[config.mk]
export PLATFORM = asap7
export DESIGN_NAME = light_tracker_fsm
export DESIGN_NICKNAME = d
export VERILOG_FILES = /design/src/rtl/tracker_pkg.sv /design/src/rtl/tracker_timer.sv /design/src/rtl/light_tracker_fsm.sv
export SDC_FILE = /design/constraint.sdc
export NUM_CORES = 1
export LEC_CHECK = 0
export BUFFER_PORTS_ARGS = -buffer_cell BUFx4_ASAP7_75t_R
export CAP_MARGIN = 10
export CORE_MARGIN = 1.5
export CORE_UTILIZATION = 53
export CORNER = BC
export DETAILED_ROUTE_END_ITERATION = 10
export MAX_ROUTING_LAYER = M5
export PLACE_DENSITY = 0.83
export SYNTH_ARGS = -nofsm -noshare
export SYNTH_HDL_FRONTEND = slang
export SYNTH_SLANG_ARGS = --single-unit
[constraint.sdc]
# times in ps, capacitances in fF
create_clock -name CLK -period 305 [get_ports CLK]
set_input_delay 45.75 -clock CLK [delete_from_list [all_inputs] [get_ports CLK]]
set_output_delay 45.75 -clock CLK [all_outputs]
set_load 1 [all_outputs]
[src/rtl/tracker_pkg.sv]
// tracker_pkg
// Shared definitions for the light tracker slice:
//   - state_t   : FSM state encoding, also exported on state_dbg
//   - DIR_*     : direction request codes ({ccw, cw} bit order)
//   - timer_width(): bit width that holds the larger of two cycle counts minus one
package tracker_pkg;

  typedef enum logic [2:0] {
    ST_IDLE     = 3'd0,
    ST_COMPARE  = 3'd1,
    ST_MOVE_CW  = 3'd2,
    ST_MOVE_CCW = 3'd3,
    ST_SETTLE   = 3'd4
  } state_t;

  localparam logic [1:0] DIR_STOP = 2'b00;
  localparam logic [1:0] DIR_CW   = 2'b01;
  localparam logic [1:0] DIR_CCW  = 2'b10;

  // The timer is loaded with (cycles - 1), so $clog2(max) bits are enough.
  // A single-cycle phase still needs one bit to hold the value zero.
  function automatic int timer_width(input int a, input int b);
    int m;
    m = (a > b) ? a : b;
    return (m < 2) ? 1 : $clog2(m);
  endfunction

endpackage

[src/rtl/tracker_timer.sv]
// tracker_timer
// Loadable down-counter used for the move and settle phases.
// The count stops at zero, so it never wraps while the FSM is idle.
// Ports:
//   CLK      in   system clock
//   RST      in   synchronous active-high reset (count -> 0)
//   load     in   load load_val on the next edge
//   load_val in   W-bit value to load
//   done     out  count is zero
module tracker_timer #(
  parameter int W = 17
) (
  input  logic         CLK,
  input  logic         RST,
  input  logic         load,
  input  logic [W-1:0] load_val,
  output logic         done
);

  logic [W-1:0] count;

  // Load wins over counting; otherwise decrement until zero and hold there.
  always_ff @(posedge CLK) begin
    if (RST) begin
      count <= '0;
    end else if (load) begin
      count <= load_val;
    end else if (count != '0) begin
      count <= count - 1'b1;
    end
  end

  assign done = (count == '0);

endmodule

[src/rtl/light_tracker_fsm.sv]
// light_tracker_fsm
// Single-axis sun-tracking decision stage feeding the servo driver.
// Collects a left and a right photoresistor sample, compares their
// difference against a deadband and issues a timed cw or ccw request,
// followed by a settle period with no request. Position feedback from the
// servo driver blocks or aborts moves that would pass the travel limits.
//
// Ports:
//   CLK             in   system clock
//   RST             in   synchronous active-high reset
//   adc_valid       in   one-cycle strobe, adc_ch/adc_data valid
//   adc_ch          in   0 = left LDR, 1 = right LDR
//   adc_data        in   ADC_W-bit unsigned sample
//   servo_position  in   current pulse width reported by the servo driver
//   BTN_0           out  cw request (registered)
//   BTN_1           out  ccw request (registered)
//   at_limit        out  last decision was blocked or aborted by a limit
//   busy            out  high in any state other than IDLE
//   state_dbg       out  current state encoding
//
// Build option:
//   TRACK_AVG_EN  when defined, each channel averages four samples
//                 (truncating) before it counts as captured.
module light_tracker_fsm
  import tracker_pkg::*;
#(
  parameter int ADC_W      = 12,
  parameter int DEADBAND   = 64,
  parameter int MOVE_CYC   = 50000,
  parameter int SETTLE_CYC = 100000,
  parameter int POS_MIN    = 500,
  parameter int POS_MAX    = 2500
) (
  input  logic             CLK,
  input  logic             RST,
  input  logic             adc_valid,
  input  logic             adc_ch,
  input  logic [ADC_W-1:0] adc_data,
  input  logic [31:0]      servo_position,
  output logic             BTN_0,
  output logic             BTN_1,
  output logic             at_limit,
  output logic             busy,
  output logic [2:0]       state_dbg
);

  localparam int TW = timer_width(MOVE_CYC, SETTLE_CYC);

  localparam logic [TW-1:0] MOVE_LOAD   = TW'(MOVE_CYC - 1);
  localparam logic [TW-1:0] SETTLE_LOAD = TW'(SETTLE_CYC - 1);

  localparam logic [31:0] POS_MIN_U = 32'(POS_MIN);
  localparam logic [31:0] POS_MAX_U = 32'(POS_MAX);

  localparam logic signed [ADC_W:0] DB_POS = (ADC_W + 1)'(DEADBAND);
  localparam logic signed [ADC_W:0] DB_NEG = -DB_POS;

  state_t            state;
  logic [ADC_W-1:0]  left_s;
  logic [ADC_W-1:0]  right_s;
  logic              have_l;
  logic              have_r;

  logic signed [ADC_W:0] diff;
  logic [1:0]            want_dir;
  logic                  cw_ok;
  logic                  ccw_ok;

  logic                  tmr_load;
  logic [TW-1:0]         tmr_val;
  logic                  tmr_done;

`ifdef TRACK_AVG_EN
  logic [ADC_W+1:0] acc_l;
  logic [ADC_W+1:0] acc_r;
  logic [ADC_W+1:0] sum_l;
  logic [ADC_W+1:0] sum_r;
  logic [1:0]       cnt_l;
  logic [1:0]       cnt_r;

  // Running sums including the sample currently on the bus; four 12-bit
  // samples fit in ADC_W+2 bits without overflow.
  assign sum_l = acc_l + {2'b00, adc_data};
  assign sum_r = acc_r + {2'b00, adc_data};
`endif

  // Both samples are unsigned, so widen by one bit before subtracting to
  // keep the full signed range of the difference.
  assign diff = $signed({1'b0, left_s}) - $signed({1'b0, right_s});

  // Sign of the imbalance outside the deadband; exactly +/-DEADBAND is
  // still considered balanced.
  always_comb begin
    want_dir = DIR_STOP;
    if (diff > DB_POS) begin
      want_dir = DIR_CW;
    end else if (diff < DB_NEG) begin
      want_dir = DIR_CCW;
    end
  end

  // A position sitting exactly on a limit blocks travel toward that limit.
  assign cw_ok  = (servo_position < POS_MAX_U);
  assign ccw_ok = (servo_position > POS_MIN_U);

  // Timer reloads on entry to MOVE_* (from COMPARE) and on entry to SETTLE
  // (normal end of move or limit abort). Mirrors the transitions below.
  always_comb begin
    tmr_load = 1'b0;
    tmr_val  = MOVE_LOAD;
    case (state)
      ST_COMPARE: begin
        if ((want_dir == DIR_CW && cw_ok) || (want_dir == DIR_CCW && ccw_ok)) begin
          tmr_load = 1'b1;
          tmr_val  = MOVE_LOAD;
        end
      end
      ST_MOVE_CW: begin
        if (!cw_ok || tmr_done) begin
          tmr_load = 1'b1;
          tmr_val  = SETTLE_LOAD;
        end
      end
      ST_MOVE_CCW: begin
        if (!ccw_ok || tmr_done) begin
          tmr_load = 1'b1;
          tmr_val  = SETTLE_LOAD;
        end
      end
      default: begin
        tmr_load = 1'b0;
      end
    endcase
  end

  tracker_timer #(
    .W(TW)
  ) u_timer (
    .CLK      (CLK),
    .RST      (RST),
    .load     (tmr_load),
    .load_val (tmr_val),
    .done     (tmr_done)
  );

  // Main FSM. All outputs are registered here; BTN_0 and BTN_1 are only
  // ever set on entry to their own MOVE state and cleared on leaving it,
  // so they can never be high together. Sample capture only happens in
  // IDLE, which keeps strobes during a move or settle from leaking into
  // the next decision.
  always_ff @(posedge CLK) begin
    if (RST) begin
      state    <= ST_IDLE;
      BTN_0    <= 1'b0;
      BTN_1    <= 1'b0;
      at_limit <= 1'b0;
      busy     <= 1'b0;
      left_s   <= '0;
      right_s  <= '0;
      have_l   <= 1'b0;
      have_r   <= 1'b0;
`ifdef TRACK_AVG_EN
      acc_l    <= '0;
      acc_r    <= '0;
      cnt_l    <= '0;
      cnt_r    <= '0;
`endif
    end else begin
      case (state)
        ST_IDLE: begin
          if (have_l && have_r) begin
            state <= ST_COMPARE;
            busy  <= 1'b1;
          end
          if (adc_valid) begin
`ifdef TRACK_AVG_EN
            if (!adc_ch) begin
              if (cnt_l == 2'd3) begin
                left_s <= sum_l[ADC_W+1:2];
                have_l <= 1'b1;
                acc_l  <= '0;
                cnt_l  <= '0;
              end else begin
                acc_l  <= sum_l;
                cnt_l  <= cnt_l + 2'd1;
              end
            end else begin
              if (cnt_r == 2'd3) begin
                right_s <= sum_r[ADC_W+1:2];
                have_r  <= 1'b1;
                acc_r   <= '0;
                cnt_r   <= '0;
              end else begin
                acc_r   <= sum_r;
                cnt_r   <= cnt_r + 2'd1;
              end
            end
`else
            if (!adc_ch) begin
              left_s <= adc_data;
              have_l <= 1'b1;
            end else begin
              right_s <= adc_data;
              have_r  <= 1'b1;
            end
`endif
          end
        end

        ST_COMPARE: begin
          have_l <= 1'b0;
          have_r <= 1'b0;
`ifdef TRACK_AVG_EN
          acc_l  <= '0;
          acc_r  <= '0;
          cnt_l  <= '0;
          cnt_r  <= '0;
`endif
          if (want_dir == DIR_CW) begin
            if (cw_ok) begin
              state    <= ST_MOVE_CW;
              BTN_0    <= 1'b1;
              at_limit <= 1'b0;
            end else begin
              state    <= ST_IDLE;
              busy     <= 1'b0;
              at_limit <= 1'b1;
            end
          end else if (want_dir == DIR_CCW) begin
            if (ccw_ok) begin
              state    <= ST_MOVE_CCW;
              BTN_1    <= 1'b1;
              at_limit <= 1'b0;
            end else begin
              state    <= ST_IDLE;
              busy     <= 1'b0;
              at_limit <= 1'b1;
            end
          end else begin
            state    <= ST_IDLE;
            busy     <= 1'b0;
            at_limit <= 1'b0;
          end
        end

        // Limit abort has priority over the normal end of the move.
        ST_MOVE_CW: begin
          if (!cw_ok) begin
            state    <= ST_SETTLE;
            BTN_0    <= 1'b0;
            at_limit <= 1'b1;
          end else if (tmr_done) begin
            state <= ST_SETTLE;
            BTN_0 <= 1'b0;
          end
        end

        ST_MOVE_CCW: begin
          if (!ccw_ok) begin
            state    <= ST_SETTLE;
            BTN_1    <= 1'b0;
            at_limit <= 1'b1;
          end else if (tmr_done) begin
            state <= ST_SETTLE;
            BTN_1 <= 1'b0;
          end
        end

        ST_SETTLE: begin
          if (tmr_done) begin
            state <= ST_IDLE;
            busy  <= 1'b0;
          end
        end

        default: begin
          state <= ST_IDLE;
          BTN_0 <= 1'b0;
          BTN_1 <= 1'b0;
          busy  <= 1'b0;
        end
      endcase
    end
  end

  assign state_dbg = state;

endmodule

Word-level counts from Yosys, hierarchy flattened
Cells that the tools add are included.
Storage, ports and cells
  register bits after elaboration: 50
  input bits: 48
  word-level logic and storage cells: 118
  output and inout bits: 7
Cells by class
  $lt $le $gt $ge: 4
  muxes and demuxes: 50
  eq/ne operators: 22
  add/subtract/negate cells: 2
  bitwise logic cells: 4
  reduce and logical (&&, ||, !) cells: 26
Operators by type and width (count)
  $mux 17: 4
  $pmux 17 s2: 1
  $gt 32x9->1 const B: 1
  $lt 32x12->1 const B: 1
  $mux 1: 26
  $ne 2x2->1 const B: 12
  $mux 3: 7
  $logic_not 17->1: 1
  $reduce_bool 17->1: 1
  $sub 17x1->17 const B: 1
  $pmux 3 s5: 1
  $reduce_and 3->1: 5
  $gt 13x8->1 const B: 1
  $lt 13x7->1 const B: 1
  $sub 12x12->13: 1
  $pmux 1 s3: 4
  $reduce_and 5->1: 2
  $ne 3x3->1 const B: 3
  $mux 2: 4
  $eq 3x2->1 const B: 2
  $reduce_or 3->1: 2
  $ne 4x4->1 const B: 1
  $not 1->1: 4
  $pmux 1 s2: 2
  14 further kinds: 20

Logic depth before layout (Yosys ltp)
Gate-level depths: netlist of the first run.
  word-level depth: 10
  gate-level depth with buffers: 11
  mapped depth without buffers: 9

Modules after synthesis
A second synthesis of the first run with hierarchy kept.
Second synthesis, totals
  cell total of the unflattened synthesis: 407
  area, all modules: 50.782 um^2
By module, submodules not included
  light_tracker_fsm: instances 1, seq. area each 9.623 um^2, area an instance 35.138 um^2, cells each 288
  tracker_timer: instances 1, seq. area each 4.957 um^2, area an instance 15.644 um^2, cells each 119

Worst setup path after synthesis of the first run
OpenSTA, ideal clock, no wires.
  path kind: flip-flop to flip-flop
  start: register right_s[3]
  end: register u_timer.count[16]
  slack: -0.1 ps
  arrival time: 290.1 ps
  cell stages (with the launch flop): 11
  data required time: 290.0 ps
  period minus slack after synthesis: 305.1 ps
  library setup time: 15.0 ps
  path buffers: 1
  path through: DFFHQNx1 -> XNOR2x1 -> OA211x2 -> OA31x2 -> OA211x2 -> OR3x1 -> AND2x2 -> OR5x2 -> AOI22x1 -> BUFx6f -> AO21x2
Between the ends
  word-level cells in the longest chain between the ends: 10
  elaborated cells on any way between the ends: 14
  classes of those cells: add/sub: 1; order compare: 2; eq/ne: 2; mux: 5; reduce/logical: 4
Ends and longest elaborated chain
  start, declared: RTL line light_tracker_fsm.sv:60  | logic [ADC_W-1:0] right_s;
  start signal, assigned: RTL line light_tracker_fsm.sv:203  | right_s <= adc_data;
  $sub 12x12->13 (*): RTL line light_tracker_fsm.sv:89  | assign diff = $signed({1'b0, left_s}) - $signed({1'b0, right_s});
  $lt 13x7->1: RTL line light_tracker_fsm.sv:97  | end else if (diff < DB_NEG) begin
  $mux 2: RTL line light_tracker_fsm.sv:97
  $mux 2 (*): RTL line light_tracker_fsm.sv:95  | if (diff > DB_POS) begin
  $eq 2x1->1 or $eq 2x2->1 (tied branches): RTL line light_tracker_fsm.sv:113  | if ((want_dir == DIR_CW && cw_ok) || (want_dir == DIR_CCW && ccw_ok)) begin
  $logic_and 1x1->1: RTL line light_tracker_fsm.sv:113
  $logic_or 1x1->1 (*): RTL line light_tracker_fsm.sv:113
  $mux 1 (*): RTL line light_tracker_fsm.sv:113
  $pmux 1 s3 (*): RTL line light_tracker_fsm.sv:111  | case (state)
  $mux 17 or $reduce_bool 2->1 (tied branches)
  end signal, assigned: RTL line tracker_timer.sv:27  | count <= load_val;
  end signal, assigned: RTL line tracker_timer.sv:29  | count <= count - 1'b1;
  end, declared: RTL line tracker_timer.sv:20  | logic [W-1:0] count;
Mark *: on every way between the ends. The rest lies on a longest branch, timed or not.
A chain may end at the register's enable or synchronous reset.

Worst setup path after layout of the first run
  start: register right_s[3]
  end: register u_timer.count[7]
The elaborated chain is that of the path after synthesis.

==> results of run 1 <==
-- worst max-delay path by stage --
| stage | from | end | slack [ps] | cells after the start |
|---|---|---|---|---|
| floorplan | left_s[5] | u_timer.count[16] | 0.02 | 10 |
| global placement | servo_position[24] | u_timer.count[7] | 9 | 10 |
| detailed placement | right_s[3] | u_timer.count[4] | 5 | 10 |
| CTS | right_s[3] | u_timer.count[10] | 5 | 10 |
| global route | left_s[4] | u_timer.count[7] | -2 | 10 |
| finish | right_s[3] | u_timer.count[7] | 5 | 10 |
-- cells in the mapped netlist --
cell type   n
AND2x2     30
AND3x1     14
AND4x1      8
AND4x2      4
AND5x1      4
AO211x2     1
AO21x1     26
AO21x2      4
AO221x1     1
AO22x1      2
AO31x2      1
AO32x1      1
AOI211x1    7
AOI21x1    14
AOI221x1    1
AOI22x1     2
BUFx2      15
BUFx6f      2
DFFHQNx1   50
INVx1      33
INVx2       1
MAJx2       6
NAND2x1    22
NAND3x1     6
NOR2x1      4
NOR3x1      1
OA211x2    35
OA21x2     13
OA22x2      1
OA31x2      3
OAI21x1     3
OR2x2       2
OR3x1      14
OR4x1       8
OR5x1       4
OR5x2       1
XNOR2x1     3
XNOR2x2    19
XOR2x2      9
-- power by group through the flow --
| stage | clock, mW | combinational (mW) | sequential (mW) |
|---|---|---|---|
| floorplan | 0 | 0.457 | 0.352 |
| global placement | 0 | 0.537 | 0.349 |
| detailed placement | 0 | 0.543 | 0.350 |
| CTS | 0.112 | 0.545 | 0.340 |
| global route | 0.118 | 0.566 | 0.343 |
| finish | 0.110 | 0.545 | 0.341 |
-- routing by layer --
layer | global-route usage [%] | up-vias | routed length (um) | share of wire [%]
M6 | - | 0 | 0 | 0
M4 | 2.996 | 25 | 112 | 11
M1 | - | 1502 | - | -
M2 | 17.38 | 1977 | 392 | 40
M5 | 1.339 | 0 | 16 | 1.6
M7 | - | - | 0 | 0
M3 | 14.78 | 238 | 462 | 47
-- registers in the layout, indices dropped and copies added, names as in the netlist --
signal and cells:
BTN_0 1, BTN_1 1, at_limit 1, busy 1
have_l 1, have_r 1, left_s 12, right_s 12
state_dbg 3, u_timer.count 17
-- logic make-up (layout without fill, tap and decap cells) --
group                    after synthesis  after routing
buffers and inverters                 51            129
AO/OA/AOI/OAI                        115            115
AND/OR/NAND/NOR                      122            122
XOR/XNOR                              31             31
adder cells (fa/ha/maj)                6              6
flip-flops                            50             50
-- stage by stage --
stage               worst slack, ps  utilization (%)  std cells
floorplan                   0.01818                -        375
global placement              8.620            63.94        514
detailed placement            5.132            63.94        514
CTS                           4.558            64.58        522
global route                 -2.133            64.68        523
finish                        4.584            64.68        523
-- area by class of cell --
type                    count  area [um^2]  share of cell area, %
repair buffers             87        8.515                  14.57
inverters                  34        1.502                  2.570
multi-input cells         274        31.20                  53.41
well taps                  70        2.041                  3.494
clock inverters             1      0.07290                 0.1248
clock buffers               7       0.5103                 0.8735
flip-flops and latches     50        14.58                  24.96
-- cell usage in the layout (no fill, tap or decap), types with 2 or more instances in the layout --
cell and count:
BUFx3 31, XNOR2x1 3, INVx1 33, AND4x2 4
NAND2x1 22, AND3x1 14, XOR2x2 9, OR3x1 14
NAND3x1 6, AO21x1 26, OR5x1 4, OA31x2 3
BUFx4 54, OR4x1 8, BUFx6f 2, BUFx2 7
AOI21x1 14, AO21x2 4, AOI22x1 2, MAJx2 6
AND4x1 8, XNOR2x2 19, AND5x1 4, NOR2x1 4
OR2x2 2, AND2x2 30, AO22x1 2, AOI211x1 7
OAI21x1 3, OA21x2 13, OA211x2 35, DFFHQNx1 50
==> results.yml, run 1 <==
status:
  outcome: "completed"
final_layout:
  fillers: 466
  antenna_cells: 0
  drive_above_1_share_pct: 49.67
  final_nets: 500
  area_growth_pct: 20.04
  postLayoutCellArea_um2: 58.42
pwr:
  p_sw_share_pct: 32.29
  clkPwrFrac_pct: 11.1
  power_switching_mw: 0.3217
  p_int_mw: 0.6745
  p_leak_nw: 40.82
  pwr-share-comb_pct: 54.7
  seqPwrFrac_pct: 34.2
  power_density_nw_per_um2: 17050
  peakVddDrop_uv: 3894
  power.total_mw: 0.9962
sta:
  fin_crit_ps: 300.4
  rsz0062_at_grt: "yes"
  tightest_slew_ps: 134.0
  fin_worst_hold_slack_ps: 24.77
  fin_crit_sh_pct: 98.50
  slew_headroom_pct: 58.12
  finalSetupTns_ps: 0
  hold_viol: 0
  skew_ps: 4.318
  finalSetupViolations: 0
  slew_viol_final: 0
  fmax_ghz: 3.329
logic_synthesis:
  ys_top_cells_by_area: "DFFHQNx1 30%, OA211x2 8.4%, XNOR2x2 6.3%"
  synth_top_area_cell: "DFFHQNx1"
  synth_adder_area_share_pct: 1.618
  syn-cell-area_um2: 48.67
  synth.yosys.seq_area_share_pct: 29.96
  synth.yosys.warnings: 1
  synth_cell_type_count: 39
  netlist_instances: 375
  synth.avg_cell_area_um2: 0.1298
  synth_compound_area_share_pct: 27.92
  synth_comb_area_leader: "compound AO/OA/AOI/OAI gates"
  synth_xor_area_share_pct: 10.31
  syn_nets: 423
  synth-simple-area-share_pct: 24.27
  synth_seq_cells: 50
  yosysTopAreaCellShare_pct: 29.96
worst_hold_path:
  hold_path.class: "in -> reg"
  whs_endpoint: "state_dbg[2]"
  hold_path_depth: 2
  min_from: "RST"
clock_tree:
  postCtsHoldBufs: 0
  cts_resized: 0
  cts_setup_buffers: 0
  numCtsBuffers: 5
  cts_tree: "built"
  clk_latency_ps: 42
  htree_num_levels: 2
  cts_root_buf: "BUFx2"
  path_clk_slew_ps: 33
  cts_buffer_depth: 2
  cts_sinks: 50
floorplanning:
  dieHeight_um: 12.58
  start_util_pct: 53.88
  die_w_um: 12.58
  coreArea_um2: 90.32
  row_count: 35
  io_pins: 55
  die-area_um2: 158.3
grt:
  grt_max_degree: 33
  grt-ovfl-total: 0
  grt_pass1_vias: 3586
  grtUsageTotal_pct: 9.776
  grt_pass1_wl_mm: 1.623
placed_design:
  dp_hpwl_um: 790
  gp_congestion: 0.6069
  place_area_um2: 57.75
  port_buffers: 54
worst_setup_path:
  max_stage_delay_ps: 51
  critPathMaxFanout: 11
  ff2ff_setup_slack_ps: 5
  critical_path.cell_chain: "XNOR2x1 -> OA211x2 -> OA31x2 -> OA211x2 -> OR3x1 -> AND2x2 -> OR5x2 -> AOI22x1 -> BUFx6f -> AO21x2"
  reg2reg_to: "u_timer.count[7]"
  worstPathArrival_ps: 335
  crit_slowest_cell: "DFFHQNx1"
  worstReg2RegStart: "right_s[3]"
  cp-end-kind: "register"
  crit_path_frequent_cell: "OA211x2"
  cp.required_ps: 339
  path_buf_inv: 1
  rr_worst_depth: 10
  cp-start-kind: "register"
  cpLargestDelayFamily: "compound AO/OA/AOI/OAI gates"
  crit_type: "reg -> reg"
drt:
  drt_iter0_drc: 83
  firstDrtPassIters: 2
  vias: 3742
  drc: 0
  wirelength_um: 984
  wl_per_cell_um: 1.881
  ant_nets: 0
  viasPerCell: 7.155
flow_run:
  maxCapViolCount: 0
Note: power is estimated with default switching activity, not from simulation.
==> inputs of run 2 (changes only) <==
Settings changed: CORE_UTILIZATION 53 to 54, CTS_BUF_LIST from default to BUFx8_ASAP7_75t_R, PLACE_DENSITY 0.83 to 0.84.
==> results.yml, run 2 (synthesis results as in run 1) <==
status:
  outcome: "completed"
sta:
  skew_ps: 3.106
  slew_viol_final: 0
  finalSetupTns_ps: 0
  layout_setup_ws_ps: 7.455
  hold_viol: 0
  slew_headroom_pct: 57.68
  tightest_slew_ps: 135.4
  finalSetupViolations: 0
  fin_crit_sh_pct: 97.56
  fmax_ghz: 3.361
  fin_crit_ps: 297.5
worst_setup_path:
  critPathMaxFanout: 7
  cp-start-kind: "register"
  cp-end-kind: "register"
  worstPathArrival_ps: 322
  crit_type: "reg -> reg"
  path_buf_inv: 3
  critical_path.cell_chain: "XNOR2x1 -> OA211x2 -> OA31x2 -> OA211x2 -> OR3x1 -> BUFx3 -> NAND3x1 -> OA31x2 -> AOI22x1 -> BUFx3 -> BUFx3 -> AOI211x1"
  cpLargestDelayFamily: "compound AO/OA/AOI/OAI gates"
  max_stage_delay_ps: 48
  cp.required_ps: 330
  crit_slowest_cell: "DFFHQNx1"
  crit_path_frequent_cell: "BUFx3"
clock_tree:
  cts_root_buf: "BUFx8"
  cts_sinks: 50
  path_clk_slew_ps: 16
  htree_num_levels: 2
  clk_latency_ps: 38
  cts_buffer_depth: 2
  cts_tree: "built"
  postCtsHoldBufs: 0
  numCtsBuffers: 5
placed_design:
  gp_congestion: 0.6086
  port_buffers: 54
  pre_cts_ws_ps: -5.041
  dp_hpwl_um: 804.5
worst_hold_path:
  hold_path.class: "in -> reg"
final_layout:
  final_core_util_pct: 68.24
  largest_reg_flops: 17
  top_register: "u_timer.count"
  area_growth_pct: 21.63
  final_common_cell: "BUFx4"
  drive_above_1_share_pct: 50.11
  top_regs: "u_timer.count: 17 flops, left_s: 12 flops, right_s: 12 flops"
  antenna_cells: 0
  final_cell_mix: "54 x BUFx4, 50 x DFFHQNx1, 36 x BUFx3"
  final_nets: 504
drt:
  wl_per_cell_um: 1.920
  wirelength_mm: 1.008
  viasPerCell: 7.168
  drc: 0
  wl_m3_um: 483
  wl_m4_um: 125
  firstDrtPassIters: 2
  vias: 3763
  ant_nets: 0
  wl_m2_um: 380
  drt_iter0_drc: 108
floorplanning:
  die-area_um2: 156.1
  die_w_um: 12.49
  coreArea_um2: 86.75
  io_pins: 55
  row_count: 34
  start_util_pct: 56.10
  dieHeight_um: 12.49
grt:
  grt_pass1_vias: 3619
  grtUsageTotal_pct: 10.32
  grt-ovfl-total: 0
  grt_pass1_wl_mm: 1.606
  grt_max_degree: 33
pwr:
  peakVddDrop_uv: 4726
  power_density_nw_per_um2: 17960
  power.total_mw: 1.063
  p_leak_nw: 41.78
flow_run:
  maxCapViolCount: 0
==> run 2: changes by cell type in the layout (fill, tap and decap cells not counted), sizes merged <==
cell	delta
INV	+2
BUF	+2
==> run 2: per-stage QoR <==
stage	std cells	instance area [um^2]	hold slack, ps
after floorplan	375	48.67	38.38
after global placement	510	57.46	40.04
after detailed placement	510	57.46	40.77
after CTS	518	58.58	31.24
after global routing	525	59.19	30.09
final	525	59.19	30.82
==> run 2: metal layers <==
metal / up-vias / share of wire [%] / track usage [%]
M7: - / 0 / -
M6: 0 / 0 / -
M5: 0 / 1.9 / 1.475
M4: 21 / 12 / 3.283
M3: 222 / 48 / 16.38
M2: 2007 / 38 / 17.22
M1: 1513 / - / -
==> run 2: area by class of cell <==
type	instances	area, um^2
Multi-Input combinational cell	274	31.20
Fill cell	443	27.56
Sequential cell	50	14.58
Timing Repair Buffer	91	8.806
Tap cell	68	1.983
Inverter	34	1.502
Clock buffer	5	0.8748
Clock inverter	3	0.2479
==> run 2: final timing paths <==
path / from / to / slack, ps / cells after the start
worst min-delay path: RST / u_timer.count[2] / 31 / 2
worst min register to register: have_r / have_r / 41 / 1
worst max-delay path: right_s[3] / state_dbg[1] / 7 / 12
worst max register to register: right_s[3] / state_dbg[1] / 7 / 12
==> run 2: power breakdown <==
part / internal [mW] / total (mW) / leakage, nW / switching (mW)
Combinational: 0.338 / 0.550 / 32.7 / 0.212
Sequential: 0.308 / 0.343 / 8.12 / 0.0344
Clock: 0.0806 / 0.170 / 0.940 / 0.0894
Total: 0.727 / 1.06 / 41.8 / 0.336
==> run 2: timing repair <==
action | in CTS | in global routing
setup endpoints to repair | 0 | 8
resized for setup | 0 | 1
setup buffers | 0 | 6
==> inputs of run 3 (changes only) <==
Settings changed: ABC_CLOCK_PERIOD_IN_PS from default to 390, CORE_UTILIZATION 54 to 64, PLACE_DENSITY 0.84 to 0.93.
Clock period 305 ps to 390 ps, I/O delays scaled along.
==> results.yml, run 3 (synthesis results as in run 1) <==
status:
  outcome: "completed"
clock_tree:
  path_clk_slew_ps: 14
  cts_sinks: 50
  htree_num_levels: 2
  cts_buffer_depth: 2
  cts_root_buf: "BUFx8"
  clk_latency_ps: 38
  cts_tree: "built"
  numCtsBuffers: 5
  postCtsHoldBufs: 0
  cts_setup_buffers: 0
  cts_resized: 0
sta:
  finalSetupViolations: 0
  slew_headroom_pct: 55.82
  rsz0062_at_grt: "no"
  fin_crit_sh_pct: 86.39
  tightest_slew_ps: 141.4
  fmax_ghz: 2.968
  fin_crit_ps: 336.9
  hold_viol: 0
  slew_viol_final: 0
  layout_setup_ws_ps: 53.07
  skew_ps: 2.983
  finalSetupTns_ps: 0
floorplanning:
  io_pins: 55
  start_util_pct: 66.88
  coreArea_um2: 72.77
  die_w_um: 11.72
  row_count: 31
  dieHeight_um: 11.72
  die-area_um2: 137.4
pwr:
  p_leak_nw: 37.49
  peakVddDrop_uv: 4097
  power_density_nw_per_um2: 14230
final_layout:
  final_nets: 470
  drive_above_1_share_pct: 45.63
  final_common_cell: "BUFx4"
  top_regs: "u_timer.count: 17 flops, left_s: 12 flops, right_s: 12 flops"
  final_cell_mix: "54 x BUFx4, 50 x DFFHQNx1, 35 x INVx1, 35 x OA211x2, 30 x AND2x2"
  top_register: "u_timer.count"
  antenna_cells: 0
  fillers: 366
  area_growth_pct: 14.86
  final_core_util_pct: 76.82
  largest_reg_flops: 17
placed_design:
  pre_cts_ws_ps: 49.35
  port_buffers: 54
  dp_hpwl_um: 744.7
  gp_congestion: 0.6009
worst_setup_path:
  ff2ff_setup_slack_ps: 53
  critPathMaxFanout: 13
  cp.required_ps: 420
  rr_worst_depth: 10
  worstReg2RegStart: "right_s[9]"
  worstPathArrival_ps: 367
  reg2reg_to: "u_timer.count[4]"
  startpoint: "right_s[9]"
  cp-end-kind: "register"
  cp-start-kind: "register"
  crit_type: "reg -> reg"
flow_run:
  maxCapViolCount: 0
grt:
  grt.m3_usage_pct: 18.39
  grt_util_m4_pct: 2.688
  grtUsageTotal_pct: 11.37
  grt-busiest-layer: "M3"
  grt-ovfl-total: 0
  grt_max_degree: 33
  grt_pass1_wl_mm: 1.583
  grt_pass1_vias: 3559
  use_m2_pct: 18.03
drt:
  wl_m3_um: 481
  drt_iter0_drc: 80
  wirelength_um: 971
  wl_m2_um: 349
  ant_nets: 0
  viasPerCell: 7.460
  firstDrtPassIters: 4
  drc: 0
  wl_per_cell_um: 2.002
  vias: 3618
  wl_m4_um: 92
worst_hold_path:
  hold_path.class: "reg -> reg"
  whs_endpoint: "have_r"
  min_from: "have_r"
  hold_path_depth: 1
-- run 3: changes by cell type in the layout (fill, tap and decap cells not counted), sizes merged --
cell,change
BUF,-34
-- run 3: worst max path at each step --
stage,end,slack (ps),cells after the start
finish,u_timer.count[4],53,10
global route,u_timer.count[7],47,10
CTS,u_timer.count[4],57,10
detailed placement,u_timer.count[0],49,10
global placement,u_timer.count[7],55,10
floorplan,u_timer.count[2],84,10
-- run 3: metrics by stage --
| stage | total power, mW | instances | area [um^2] | hold slack (ps) |
|---|---|---|---|---|
| after floorplan | 0.6321 | 375 | 48.67 | 38.38 |
| after global placement | 0.6665 | 477 | 54.86 | 39.80 |
| after detailed placement | 0.6734 | 477 | 54.86 | 40.33 |
| after CTS | 0.7953 | 485 | 55.90 | 41.19 |
| after global routing | 0.8167 | 485 | 55.90 | 41.57 |
| final | 0.7953 | 485 | 55.90 | 41.38 |
-- run 3: layer usage --
layer | part of all wire (%) | up-vias
M1 | - | 1443
M2 | 36 | 1925
M3 | 50 | 211
M4 | 9.5 | 39
M5 | 4.7 | 0
M6 | 0 | 0
M7 | 0 | -
-- run 3: layout make-up --
cell class | instances | area (um^2) | share of cell area (%)
inverters | 34 | 1.502 | 2.686
repair buffers | 57 | 5.774 | 10.33
clock inverters | 3 | 0.1604 | 0.2869
flip-flops and latches | 50 | 14.58 | 26.08
clock buffers | 5 | 0.8748 | 1.565
multi-input cells | 274 | 31.20 | 55.82
well taps | 62 | 1.808 | 3.234
-- run 3: critical path: stages, from the launching register on --
cell and delay, ps:
DFFHQNx1 60, XNOR2x1 25, AND4x1 31, AND2x2 17, AOI221x1 26, AND3x1 23, OR5x1 34, OA31x2 23
AOI22x1 43, BUFx3 28, AO21x2 15
-- run 3: power by group --
group / total (mW) / internal (mW) / switching (mW)
Clock: 0.126 / 0.0609 / 0.0647
Combinational: 0.396 / 0.244 / 0.152
Sequential: 0.274 / 0.241 / 0.0321
Total: 0.795 / 0.546 / 0.249
